$ cat src/rtl/common_pkg.sv
// Shared datapath types used across pipeline stages.
// Combinational only: types and constants, no logic.
// No flow control: nothing here holds state.
package common_pkg;
  parameter int XLEN   = 64;
  parameter int STRB_W = XLEN / 8;

  typedef logic [XLEN-1:0] word_t;
endpackage

$ cat src/rtl/memory_pkg.sv
// Pipeline records and encodings exchanged between execute, memory and decode.
// Combinational only: types and constants, no logic.
// No flow control: nothing here holds state.
package memory_pkg;
  import common_pkg::*;

  typedef enum logic [1:0] {
    OP_ALU    = 2'd0,
    OP_LOAD   = 2'd1,
    OP_STORE  = 2'd2,
    OP_BRANCH = 2'd3
  } op_t;

  typedef struct packed {
    op_t  op;
    logic regwrite;
  } control_t;

  typedef enum logic [2:0] {
    MSIZE1 = 3'd0,
    MSIZE2 = 3'd1,
    MSIZE4 = 3'd2,
    MSIZE8 = 3'd3
  } msize_t;

  // Load/store width field, instr[14:12]; bit 2 selects zero extension.
  localparam logic [2:0] F3_LB  = 3'b000;
  localparam logic [2:0] F3_LH  = 3'b001;
  localparam logic [2:0] F3_LW  = 3'b010;
  localparam logic [2:0] F3_LD  = 3'b011;
  localparam logic [2:0] F3_LBU = 3'b100;
  localparam logic [2:0] F3_LHU = 3'b101;
  localparam logic [2:0] F3_LWU = 3'b110;

  typedef logic [4:0] creg_addr_t;

  typedef struct packed {
    logic       valid;
    word_t      pc;
    logic [31:0] instr;
    control_t   ctl;
    creg_addr_t dst;
    word_t      aluout;
    word_t      rd2;
  } execute_data_t;

  typedef struct packed {
    logic       valid;
    word_t      pc;
    logic [31:0] instr;
    control_t   ctl;
    creg_addr_t dst;
    word_t      result;
  } memory_data_t;

  typedef struct packed {
    creg_addr_t dst;
    word_t      data;
    logic       ismem;
  } tran_t;

  typedef enum logic [1:0] {
    ST_IDLE = 2'd0,
    ST_ADDR = 2'd1,
    ST_DATA = 2'd2
  } mem_state_t;
endpackage

$ cat src/rtl/memory_memaccess.sv
// Access shaping: size, byte strobes, lane-aligned store data, load extraction/extension, misalignment.
// Latency: purely combinational, zero cycles.
// Backpressure: none; outputs follow inputs directly.
module memaccess
  import common_pkg::*;
  import memory_pkg::*;
(
  input  word_t             addr_i,
  input  logic [2:0]        width_i,
  input  logic              is_mem_i,
  input  logic              is_store_i,
  input  word_t             wdata_i,
  input  word_t             rdata_i,
  output logic [2:0]        size_o,
  output logic [STRB_W-1:0] strobe_o,
  output word_t             wdata_o,
  output word_t             rdata_o,
  output logic              misalign_o
);
  logic [STRB_W-1:0] mask;
  logic              unaligned;
  logic [5:0]        shamt;
  word_t             lane;

  // Decode access width into byte mask and alignment test, then shift to the byte lane.
  always_comb begin
    mask      = '0;
    unaligned = 1'b0;
    case (width_i[1:0])
      2'd0: begin mask = 8'h01; unaligned = 1'b0;            end
      2'd1: begin mask = 8'h03; unaligned = addr_i[0];       end
      2'd2: begin mask = 8'h0F; unaligned = |addr_i[1:0];    end
      default: begin mask = 8'hFF; unaligned = |addr_i[2:0]; end
    endcase
    shamt      = {addr_i[2:0], 3'b000};
    size_o     = {1'b0, width_i[1:0]};
    strobe_o   = is_store_i ? (mask << addr_i[2:0]) : '0;
    wdata_o    = wdata_i << shamt;
    lane       = rdata_i >> shamt;
    misalign_o = is_mem_i & unaligned;
  end

  // Truncate the selected lane to the access size, sign- or zero-extending per width[2].
  always_comb begin
    rdata_o = lane;
    case (width_i[1:0])
      2'd0: rdata_o = width_i[2] ? {{(XLEN-8){1'b0}},  lane[7:0]}  : {{(XLEN-8){lane[7]}},   lane[7:0]};
      2'd1: rdata_o = width_i[2] ? {{(XLEN-16){1'b0}}, lane[15:0]} : {{(XLEN-16){lane[15]}}, lane[15:0]};
      2'd2: rdata_o = width_i[2] ? {{(XLEN-32){1'b0}}, lane[31:0]} : {{(XLEN-32){lane[31]}}, lane[31:0]};
      default: rdata_o = lane;
    endcase
  end
endmodule

$ cat src/rtl/memory.sv
// MEM stage: issues loads/stores on the data bus and registers the result into dataM.
// Latency: one edge to dataM on completion; single-cycle when addr_ok and data_ok arrive with the request.
// Backpressure: stopm holds upstream while an aligned access is outstanding; dataM carries bubbles meanwhile.
module memory
  import common_pkg::*;
  import memory_pkg::*;
(
  input  logic              clk,
  input  logic              reset,
  input  execute_data_t     dataE,
  output memory_data_t      dataM,
  output tran_t             tranm,
  output logic              stopm,
  output logic              misalign,
  output logic              dreq_valid,
  output word_t             dreq_addr,
  output logic [2:0]        dreq_size,
  output logic [STRB_W-1:0] dreq_strobe,
  output word_t             dreq_data,
  input  logic              dresp_addr_ok,
  input  logic              dresp_data_ok,
  input  word_t             dresp_data
);
  mem_state_t   state_q, state_d;
  memory_data_t dataM_q, dataM_d;

  logic  is_load, is_store, memop, req_ok, complete;
  word_t load_ext;

  assign is_load  = dataE.valid & (dataE.ctl.op == OP_LOAD);
  assign is_store = dataE.valid & (dataE.ctl.op == OP_STORE);
  assign memop    = is_load | is_store;

  memaccess u_memaccess (
    .addr_i     (dataE.aluout),
    .width_i    (dataE.instr[14:12]),
    .is_mem_i   (memop),
    .is_store_i (is_store),
    .wdata_i    (dataE.rd2),
    .rdata_i    (dresp_data),
    .size_o     (dreq_size),
    .strobe_o   (dreq_strobe),
    .wdata_o    (dreq_data),
    .rdata_o    (load_ext),
    .misalign_o (misalign)
  );

  // A misaligned op never reaches the bus; the exception path takes it instead.
  assign req_ok    = memop & ~misalign;
  assign dreq_addr = dataE.aluout;

  // Completion detection and next-state selection for the bus handshake.
  always_comb begin
    complete = 1'b0;
    state_d  = state_q;
    case (state_q)
      ST_IDLE: begin
        complete = req_ok & dresp_addr_ok & dresp_data_ok;
        if (req_ok && !complete) state_d = dresp_addr_ok ? ST_DATA : ST_ADDR;
      end
      ST_ADDR: begin
        complete = req_ok & dresp_addr_ok & dresp_data_ok;
        if (complete)           state_d = ST_IDLE;
        else if (dresp_addr_ok) state_d = ST_DATA;
      end
      ST_DATA: begin
        complete = req_ok & dresp_data_ok;
        if (dresp_data_ok) state_d = ST_IDLE;
      end
      default: state_d = ST_IDLE;
    endcase
  end

  // Reset gating makes the request and stall drop the instant reset asserts, regardless of dataE.
  assign dreq_valid = reset & req_ok & (state_q != ST_DATA);
  assign stopm      = reset & req_ok & ~complete;

  // Record that lands in dataM once this instruction retires from the stage.
  always_comb begin
    dataM_d.valid  = dataE.valid;
    dataM_d.pc     = dataE.pc;
    dataM_d.instr  = dataE.instr;
    dataM_d.ctl    = dataE.ctl;
    dataM_d.dst    = dataE.dst;
    dataM_d.result = misalign ? '0 : (is_load ? load_ext : dataE.aluout);
  end

  // Forwarding record for decode; load data is only meaningful in the completion cycle.
  always_comb begin
    tranm.dst   = (dataE.valid & dataE.ctl.regwrite) ? dataE.dst : '0;
    tranm.ismem = is_load;
    tranm.data  = is_load ? load_ext : dataE.aluout;
  end

  // Bus handshake state.
  always_ff @(posedge clk or negedge reset) begin
    if (!reset) state_q <= ST_IDLE;
    else        state_q <= state_d;
  end

  // Pipeline register: bubble while stalled, otherwise take the execute record.
  always_ff @(posedge clk or negedge reset) begin
    if (!reset)     dataM_q       <= '0;
    else if (stopm) dataM_q.valid <= 1'b0;
    else            dataM_q       <= dataM_d;
  end

  assign dataM = dataM_q;
endmodule
$ cat config.mk
export PLATFORM = asap7
export DESIGN_NAME = memory
export DESIGN_NICKNAME = d
export VERILOG_FILES = /design/src/rtl/common_pkg.sv /design/src/rtl/memory_pkg.sv /design/src/rtl/memory_memaccess.sv /design/src/rtl/memory.sv
export SDC_FILE = /design/constraint.sdc
export NUM_CORES = 1
export LEC_CHECK = 0
export BUFFER_PORTS_ARGS = -buffer_cell BUFx2_ASAP7_75t_R
export CORE_ASPECT_RATIO = 0.9
export CORE_UTILIZATION = 43
export CORNER = BC
export DETAILED_ROUTE_END_ITERATION = 6
export GPL_ROUTABILITY_DRIVEN = 0
export PLACE_DENSITY = 0.72
export SLEW_MARGIN = 20
export SYNTH_ARGS = -nofsm -noshare
export SYNTH_HDL_FRONTEND = slang
export SYNTH_HIERARCHICAL = 1
export SYNTH_MINIMUM_KEEP_SIZE = 0
export SYNTH_SLANG_ARGS = --single-unit
$ cat constraint.sdc
# times in ps, capacitances in fF
create_clock -name clk -period 470 [get_ports clk]
set_input_delay 47 -clock clk [delete_from_list [all_inputs] [get_ports clk]]
set_output_delay 47 -clock clk [all_outputs]
set_load 1 [all_outputs]
# [Yosys cells after proc, flatten, opt, wreduce, memory -nomap -nowiden]
# Cells that the tools add are included.
[word_totals] register_bits=171 input_bits=301 out_inout_bits=381 wordCells=61
[classes] eq_ne=10 shifts=3 n_mux=18 bitwise=14 reduce_logical=8
[op_table] operator="$mux 64" count=5
[op_table] operator="$pmux 64 s3" count=1
[op_table] operator="$shl 64x6->64" count=1
[op_table] operator="$shr 64x6->64" count=1
[op_table] operator="$pmux 8 s3" count=1
[op_table] operator="$and 1x1->1" count=11
[op_table] operator="$mux 2" count=5
[op_table] operator="$mux 8" count=1
[op_table] operator="$shl 8x3->8" count=1
[op_table] operator="$eq 2x1->1 const B" count=3
[op_table] operator="$eq 2x2->1 const B" count=3
[op_table] operator="$ne 2x2->1 const B" count=3
[op_table] operator="$pmux 2 s3" count=1
[op_table] operator="$mux 5" count=1
[op_table] operator="$logic_not 2->1" count=2
[op_table] operator="$reduce_or 2->1" count=2
[op_table] operator="$ne 3x3->1 const B" count=1
[op_table] operator="$pmux 1 s3" count=1
[op_table] operator="$reduce_and 3->1" count=1
[op_table] operator="$reduce_or 3->1" count=1
[op_table] operator="$not 1->1" count=2
[op_table] operator="$pmux 1 s2" count=1
[op_table] operator="$logic_and 1x1->1" count=1
[op_table] operator="$logic_not 1->1" count=1
[op_table] operator="2 further kinds" count=2

# [Longest topological paths before layout]
# Gate-level depths: netlist (run 1).
[depth] ltp_word=12 mapped_depth=13 ltp_nobuf=9

# [Modules after synthesis]
# Netlist (run 1), hierarchy kept.
[by_module_without_submodules] module="memory" instances=1 cells_each=1220 area_per_inst_um2=153.250 seq_area_each_um2=64.823
[by_module_without_submodules] module="memaccess" instances=1 cells_each=737 area_per_inst_um2=70.086 seq_area_each_um2=0.000

# [Worst setup path before layout (run 1)]
# No wires, ideal clock.
[synth_path] path_type="input -> output" startpoint="input dataE[64] in the netlist's numbering" endpoint="output stopm" arrival_time_ps=305.6 required_time_ps=423.0 setup_slack_ps=117.4 cell_stages=13 n_path_buf=5 path_cell_list="INVx2 BUFx2 BUFx2 BUFx2 OA21x2 OAI22x1 AND2x2 INVx1 AND4x2 OAI21x1 BUFx3 BUFx3 INVx1"
[synth_via] elab_chain_cells=10 elab_cells_between_ends=13 classes_between="mux (2); bitwise (9); reduce/logical (2)"
[synth_rtl] item="start: declaration" line_no="memory.sv:10" source="input execute_data_t dataE,"
[synth_rtl] item="$reduce_or 3->1 or $reduce_or 2->1 (tied branches)" line_no="memory_memaccess.sv:33, memory_memaccess.sv:32"
[synth_rtl] item="$pmux 1 s3 *" line_no="memory_memaccess.sv:29" source="case (width_i[1:0])"
[synth_rtl] item="$and 1x1->1 *" line_no="memory_memaccess.sv:40" source="misalign_o = is_mem_i & unaligned;"
[synth_rtl] item="named net misalign" line_no="memory.sv:14" source="output logic misalign,"
[synth_rtl] item="$not 1->1 *" line_no="memory.sv:49" source="assign req_ok = memop & ~misalign;"
[synth_rtl] item="$and 1x1->1 *" line_no="memory.sv:49"
[synth_rtl] item="$and 1x1->1 (2 in series)" line_no="memory.sv:58, memory.sv:62"
[synth_rtl] item="$pmux 1 s2" line_no="memory.sv:56" source="case (state_q)"
[synth_rtl] item="$not 1->1" line_no="memory.sv:76" source="assign stopm = reset & req_ok & ~complete;"
[synth_rtl] item="$and 1x1->1 *" line_no="memory.sv:76"
[synth_rtl] item="end: declaration" line_no="memory.sv:13" source="output logic stopm,"
# Mark *: on every way through the listed nets, which the timed path passes. The rest lies on a longest branch.

# [Final worst setup path (run 1)]
[layout_path] startpoint="input dataE[66] in the netlist's numbering" endpoint="output dreq_valid"
[layout_via] elab_chain_cells=7
[layout_rtl] item="$reduce_or 3->1" line_no="memory_memaccess.sv:33" source="default: begin mask = 8'hFF; unaligned = |addr_i[2:0]; end"
[layout_rtl] item="$pmux 1 s3" line_no="memory_memaccess.sv:29"
[layout_rtl] item="$and 1x1->1" line_no="memory_memaccess.sv:40"
[layout_rtl] item="$not 1->1" line_no="memory.sv:49"
[layout_rtl] item="$and 1x1->1" line_no="memory.sv:49"
[layout_rtl] item="$and 1x1->1 (2 in series)" line_no="memory.sv:75" source="assign dreq_valid = reset & req_ok & (state_q != ST_DATA);"
[layout_rtl] item="end: declaration" line_no="memory.sv:15" source="output logic dreq_valid,"
# No other way between the ends.

==> results of run 1 <==
## placed cells by master, fill, tap and decap left out, drive strengths merged, types with 4 or more instances in the layout
| master | synthesis | routed |
|---|---|---|
| BUF | 281 | 825 |
| AO21 | 390 | 390 |
| OA211 | 242 | 242 |
| AND2 | 230 | 230 |
| INV | 222 | 229 |
| DFFASRHQN | 171 | 171 |
| TIEHI | 1 | 171 |
| NAND2 | 68 | 68 |
| AND5 | 65 | 65 |
| NOR2 | 45 | 45 |
| OR3 | 35 | 35 |
| OR4 | 33 | 33 |
| AND3 | 32 | 32 |
| AOI21 | 31 | 31 |
| OAI21 | 28 | 28 |
| OA21 | 19 | 19 |
| AO222 | 12 | 12 |
| AOI211 | 11 | 11 |
| OR2 | 9 | 9 |
| AOI22 | 8 | 8 |
| CKINVDC | 0 | 8 |
| OA222 | 5 | 5 |
| AO32 | 4 | 4 |
| AO22 | 4 | 4 |
## layout make-up
type / instances / area (µm²)
flip-flops and latches: 171 / 64.82
clock inverters: 15 / 3.368
tie cells: 172 / 7.523
repair buffers: 808 / 60.54
multi-input cells: 1281 / 127.3
well taps: 158 / 4.607
inverters: 222 / 9.798
fillers: 2685 / 228.2
clock buffers: 17 / 5.307
## layer usage
metal	track usage, %	vias up	wire (µm)
M1	-	8061	-
M2	35.48	12022	2723
M3	29.50	2517	3786
M4	8.160	494	1509
M5	5.385	0	482
M6	0	0	0
M7	0	-	0
## synth_stat cells
| library cell | number |
|---|---|
| DFFASRHQNx1 | 171 |
| NAND3x1 | 1 |
| AND4x1 | 1 |
| AOI211x1 | 11 |
| XOR2x1 | 1 |
| OA21x2 | 19 |
| AO221x1 | 3 |
| OR3x1 | 35 |
| OR4x1 | 33 |
| BUFx2 | 253 |
| OA222x2 | 5 |
| AND3x1 | 32 |
| BUFx4f | 4 |
| AOI22x1 | 8 |
| OAI21x1 | 28 |
| OR2x2 | 9 |
| AO21x1 | 390 |
| AND4x2 | 1 |
| BUFx3 | 16 |
| TIEHIx1 | 1 |
| AND2x2 | 230 |
| AOI21x1 | 31 |
| BUFx4 | 1 |
| OA211x2 | 242 |
| AO22x1 | 4 |
| BUFx6f | 7 |
| OA22x2 | 1 |
| AND5x1 | 65 |
| INVx2 | 1 |
| OAI22x1 | 1 |
| NOR2x1 | 45 |
| NOR3x1 | 1 |
| NAND2x1 | 68 |
| INVx1 | 221 |
| AO222x2 | 12 |
| TIELOx1 | 1 |
| AO32x1 | 4 |
## metrics by stage
step	power, µW	util (%)	cell area, µm²	cells	hold WS [ps]
finish	1913	55.39	283.2	2844	5.266
global route	1966	55.39	283.2	2844	0.4844
CTS	1910	55.26	282.6	2842	0.4167
detailed placement	1250	52.17	266.8	2712	47.64
global placement	1246	52.17	266.8	2712	45.34
floorplan	1012	-	230.8	2127	30.10
## flip-flops by register name, indices dropped and copies added, names as in the netlist
signal   cells
dataM      169
state_q      2
## critical path: stages
cell     delay (ps)
BUFx2            23
INVx1            53
OA21x2           31
OAI22x1           9
AND2x2           20
INVx2             7
AND4x2           28
BUFx6f           24
BUFx16f          29
OA21x2           31
BUFx2            14
## where the power goes
part	internal [µW]	total (µW)	switching [µW]	leakage (µW)
sequential	504	521	16.6	0.0200
clock	356	643	287	0.00683
combinational	354	749	395	0.135
total	1210	1910	699	0.162
## timing repair
action,in CTS,in global routing
endpoints found under the hold margin,112,0
hold buffers,98,0
resized for setup,0,0
## how the worst min path moves through the flow
stage                             end  slack [ps]  cells past startpoint
6_report        dataM[66]$_DFFE_PN0N_           5                      2
5_1_grt         dataM[68]$_DFFE_PN0N_         0.5                      2
4_1_cts         dataM[66]$_DFFE_PN0N_         0.4                      2
3_5_place_dp   state_q[0]$_DFFE_PN0P_          48                      1
3_3_place_gp   state_q[0]$_DFFE_PN0P_          45                      1
2_1_floorplan    dataM[0]$_DFFE_PN0N_          30                      0
## cell families (layout without fill, tap and decap cells)
group	after synthesis	count (layout)	synth area share (%)
AO/OA/AOI/OAI	759	759	35.35
XOR/XNOR	1	1	0.07834
buffers and inverters	503	1062	13.95
flip-flops	171	171	29.02
other	2	172	0.03917
AND/OR/NAND/NOR	521	521	21.56
==> run_results.csv, run 1 <==
group,metric,value,unit
sta,final_hold_viol_count,0,
route,drc,0,
power_and_ir_drop,peakVddDrop,3.454,mV
worst_hold_path,min_path_type,"input port to register",
route,drt_wl_total,8502,µm
sta,min_period,447.3,ps
synth,ys_warn_count,33,
clock_tree,numCtsBuffers,17,
critical_path,crit_start,"dataE[66]",
sta,fmax,2236,MHz
die,design.core.area,511.4,µm²
global_routing,grt_max_degree,170,
route,vias,23094,
clock_tree,clk_pin_slew,11,ps
die,num_rows,79,
synth,ys_top_cells_by_area,"DFFASRHQNx1, AO21x1, OA211x2, AND2x2, BUFx2",
critical_path,r2r-start,"state_q[0]$_DFFE_PN0P_",
worst_hold_path,hold_path.startpoint,"dataE[130]",
run,cap_violations,0,
sta,maxSlewHeadroom,14.14,%
route,avgViaCountPerCell,8.120,
critical_path,required,423,ps
route,final_antenna_net_count,0,
sta,tns,0,ps
layout,fin_nets,2974,
die,initial_core_util,43.67,%
synth,syn_inst,1957,
synth,yosys.area.top_type_share,29.02,%
synth,avgSynthCellArea,0.1141,µm²
route,drtPass1Iterations,4,
layout,post_route_cells_drive_above_1_share,50.82,%
global_routing,grt_pass1_vias,20140,
die,ioPinCount,682,
critical_path,cp_max_fo,103,
placed_design,port_buffers,680,
clock_tree,clkSinkCount,171,
synth,syn_area,223.3,µm²
sta,fin_worst_skew,2.913,ps
synth,synth.distinct_cells,37,
clock_tree,cts_root_buf,"BUFx8",
critical_path,critPathArrivalTime,400,ps
outcome,status,"finished, final reports clean",
sta,setup_viol,0,
power_and_ir_drop,powerDensity,6754,nW/µm²
power_and_ir_drop,p_leak,0.1617,µW
layout,syn_to_final_growth,26.83,%
synth,ys_seq_area_share,29.02,%
sta,tightest_slew,274.8,ps
sta,finalCritPeriodShare,95.17,%
clock_tree,clockBufferDepth,2,
layout,antenna_cells,0,
placed_design,place_ws,78.40,ps
critical_path,startpoint_type,"input port",
global_routing,grt_pass1_wl,12140,µm
critical_path,rrSetupSlack,116,ps
die,die_area,614.6,µm²
die,fp.dieH,23.62,µm
clock_tree,ctsHtreeMaxLevel,4,
placed_design,dp_hpwl,6283,µm
critical_path,r2r-end,"dataM[40]$_DFFE_PN0N_",
synth,synth-seq-cells,171,
clock_tree,clock_latency,59,ps
sta,fin_ws,22.72,ps
sta,final_max_slew_viol_count,0,
route,drt-initial-drc-count,809,
critical_path,path_class,"input port to primary output",
sta,rsz0062_at_grt,"false",
clock_tree,cts_setup_buffers,0,
global_routing,grt_use_total,15.87,%
critical_path,reg2regPathDepth,5,
route,routedWlPerCell,2.989,µm
critical_path,endpoint,"dreq_valid",
clock_tree,cts_tree,"done",
synth,yosys.area.top_type,"DFFASRHQNx1",
global_routing,grt_overflow_total,0,
critical_path,cp-end-kind,"primary output",
die,die_w,26.02,µm
(Power assumes the default switching activity.)
==> inputs of run 2 (changes only) <==
==> constraint.sdc (replaced) <==
# times in ps, capacitances in fF
create_clock -name clk -period 470 [get_ports clk]
set_input_delay 94 -clock clk [delete_from_list [all_inputs] [get_ports clk]]
set_output_delay 94 -clock clk [all_outputs]
set_load 1 [all_outputs]
==> run 2 against run 1 <==
  * Sequential power barely moved
  * Via count down 1.5%
  * Final area fell by 2.3%
  * Die area is the same
  * Utilization down 1.3 points
  * Clock skew up 1.6 ps
  * Power down 1.3%
  * Worst setup slack worse by 20 ps
  * Non-clock buffer count down 83
  * Clock power decreased by 2%
  * Critical endpoint is now tranm[30]
  * Largest cell class unchanged
==> run_results.csv, run 2 (synthesized netlist as in run 1, its figures left out) <==
group,metric,value,unit
outcome,status,"finished, final reports clean",
clock_tree,clkSinkCount,171,
run,cap_violations,0,
global_routing,grt_use_total,15.79,%
critical_path,cp_slowest_stage_delay,41,ps
global_routing,grt_pass1_wl,12040,µm
sta,final_hold_viol_count,0,
global_routing,grt_max_degree,169,
critical_path,path_cells,"BUFx3 -> INVx2 -> BUFx6f -> AO21x1 -> AO222x2 -> AND2x2 -> OR3x1 -> AND2x2 -> AO21x1 -> BUFx2",
layout,fin_area,276.7,µm²
power_and_ir_drop,powerDensity,6827,nW/µm²
die,initial_core_util,43.67,%
placed_design,placed_area,268.1,µm²
global_routing,grt_pass1_vias,19999,
sta,maxSlewHeadroom,27.76,%
sta,tightest_slew,231.2,ps
power_and_ir_drop,p_total,1889,µW
die,num_rows,79,
worst_hold_path,min_path_type,"input port to register",
sta,rsz0062_at_grt,"false",
power_and_ir_drop,p_leak,0.1587,µW
layout,final_cell_mix,"BUFx2, AO21x1, OA211x2",
layout,syn_to_final_growth,23.87,%
sta,min_period,467.2,ps
power_and_ir_drop,pwr-share-seq,27.5,%
die,die_w,26.02,µm
sta,fmax,2140,MHz
sta,setup_viol,0,
critical_path,critPathArrivalTime,373,ps
route,drtPass1Iterations,4,
die,fp.dieH,23.62,µm
route,drt_wl_total,8400,µm
global_routing,grt_overflow_total,0,
route,drc,0,
die,ioPinCount,682,
power_and_ir_drop,comb_power_share,39.1,%
critical_path,path_class,"input port to primary output",
layout,fin_nets,2891,
layout,post_route_cells_drive_above_1_share,49.23,%
sta,tns,0,ps
clock_tree,numCtsBuffers,17,
clock_tree,clock_latency,59,ps
die,design.core.area,511.4,µm²
clock_tree,cts_tree,"done",
critical_path,slowest_stage,"AO21x1",
placed_design,port_buffers,680,
clock_tree,ctsHtreeMaxLevel,4,
sta,finalCritPeriodShare,99.40,%
route,final_antenna_net_count,0,
route,drt-initial-drc-count,808,
power_and_ir_drop,peakVddDrop,3.953,mV
clock_tree,holdBufCountCts,0,
critical_path,required,376,ps
clock_tree,clockBufferDepth,2,
route,routedWlPerCell,3.043,µm
layout,layout_commonest_cell,"BUFx2",
power_and_ir_drop,swShare,35.00,%
placed_design,dp_hpwl,6302,µm
critical_path,startpoint_type,"input port",
power_and_ir_drop,clockPowerShare,33.4,%
layout,antenna_cells,0,
clock_tree,cts_root_buf,"BUFx8",
sta,final_max_slew_viol_count,0,
route,vias,22740,
clock_tree,clk_pin_slew,11,ps
layout,num-fill-cells,2778,
critical_path,cp_max_fo,69,
clock_tree,cts_setup_buffers,0,
layout,largest_reg_flops,169,
clock_tree,cts_resized,0,
sta,fin_worst_skew,4.537,ps
power_and_ir_drop,switching_power,661.1,µW
die,die_area,614.6,µm²
route,avgViaCountPerCell,8.239,
critical_path,cp-end-kind,"primary output",
power_and_ir_drop,internal_power,1228,µW
==> run 2: cell types whose count changed in the layout (fill, tap and decap cells not counted) <==
cell and change:
INVx4 +3, CKINVDCx6p67 -3, CKINVDCx8 -2, BUFx2 -97
BUFx12 +1, BUFx3 +12, BUFx16f +1, BUFx6f +2
BUFx8 +2, INVx5 -4, INVx3 +1
==> run 2: worst max-delay path: cells and delay by family <==
| kind | cells | cell delay (ps) |
|---|---|---|
| AOI/OAI and AO/OA | 3 | 89 |
| buffers and inverters | 4 | 83 |
| and+or+nand+nor | 3 | 56 |
==> run 2: through the flow <==
| stage | util (%) | cells | worst slack (ps) | hold WS (ps) |
|---|---|---|---|---|
| floorplan | - | 2127 | 23.42 | 43.56 |
| global placement | 52.43 | 2726 | 34.38 | 45.17 |
| detailed placement | 52.43 | 2726 | 32.54 | 48.66 |
| CTS | 53.91 | 2757 | 32.36 | 38.78 |
| global route | 54.10 | 2760 | 14.33 | 38.25 |
| finish | 54.10 | 2760 | 2.799 | 42.27 |
==> run 2: worst paths after layout <==
kind / start / end / slack (ps) / depth (start not counted)
worst max-delay path: dataE[64] / tranm[30] / 3 / 10
worst min-delay path: dataE[143] / dataM[79]$_DFFE_PN0N_ / 42 / 2
worst max register to register: state_q[0]$_DFFE_PN0P_ / dataM[12]$_DFFE_PN0N_ / 188 / 6
worst min register to register: state_q[0]$_DFFE_PN0P_ / state_q[0]$_DFFE_PN0P_ / 48 / 1
max in group asynchronous: reset / dataM[7]$_DFFE_PN0N_ / 260 / 4
min in group asynchronous: reset / dataM[26]$_DFFE_PN0N_ / 62 / 2
==> run 2: cell type report <==
type	count	area, µm²	area share, %
flip-flops and latches	171	64.82	23.43
tie cells	172	7.523	2.719
clock inverters	10	1.604	0.5797
inverters	222	9.798	3.541
multi-input cells	1281	127.3	46.01
clock buffers	21	5.963	2.155
well taps	158	4.607	1.665
repair buffers	725	55.05	19.90
==> run 2: power groups by stage <==
| stage | registers [µW] | clock network [µW] | logic, µW |
|---|---|---|---|
| 2_1_floorplan | 527 | 0 | 485 |
| 3_3_place_gp | 529 | 0 | 719 |
| 3_5_place_dp | 530 | 0 | 722 |
| 4_1_cts | 521 | 635 | 725 |
| 5_1_grt | 522 | 656 | 764 |
| 6_report | 520 | 631 | 738 |
==> run 2: per-layer routing <==
layer	track usage, %	up-vias	routed length (µm)
M7	0	-	0
M4	8.936	439	1486
M2	35.07	11959	2735
M6	0	0	0
M1	-	7894	-
M5	5.163	2	449
M3	29.03	2446	3728
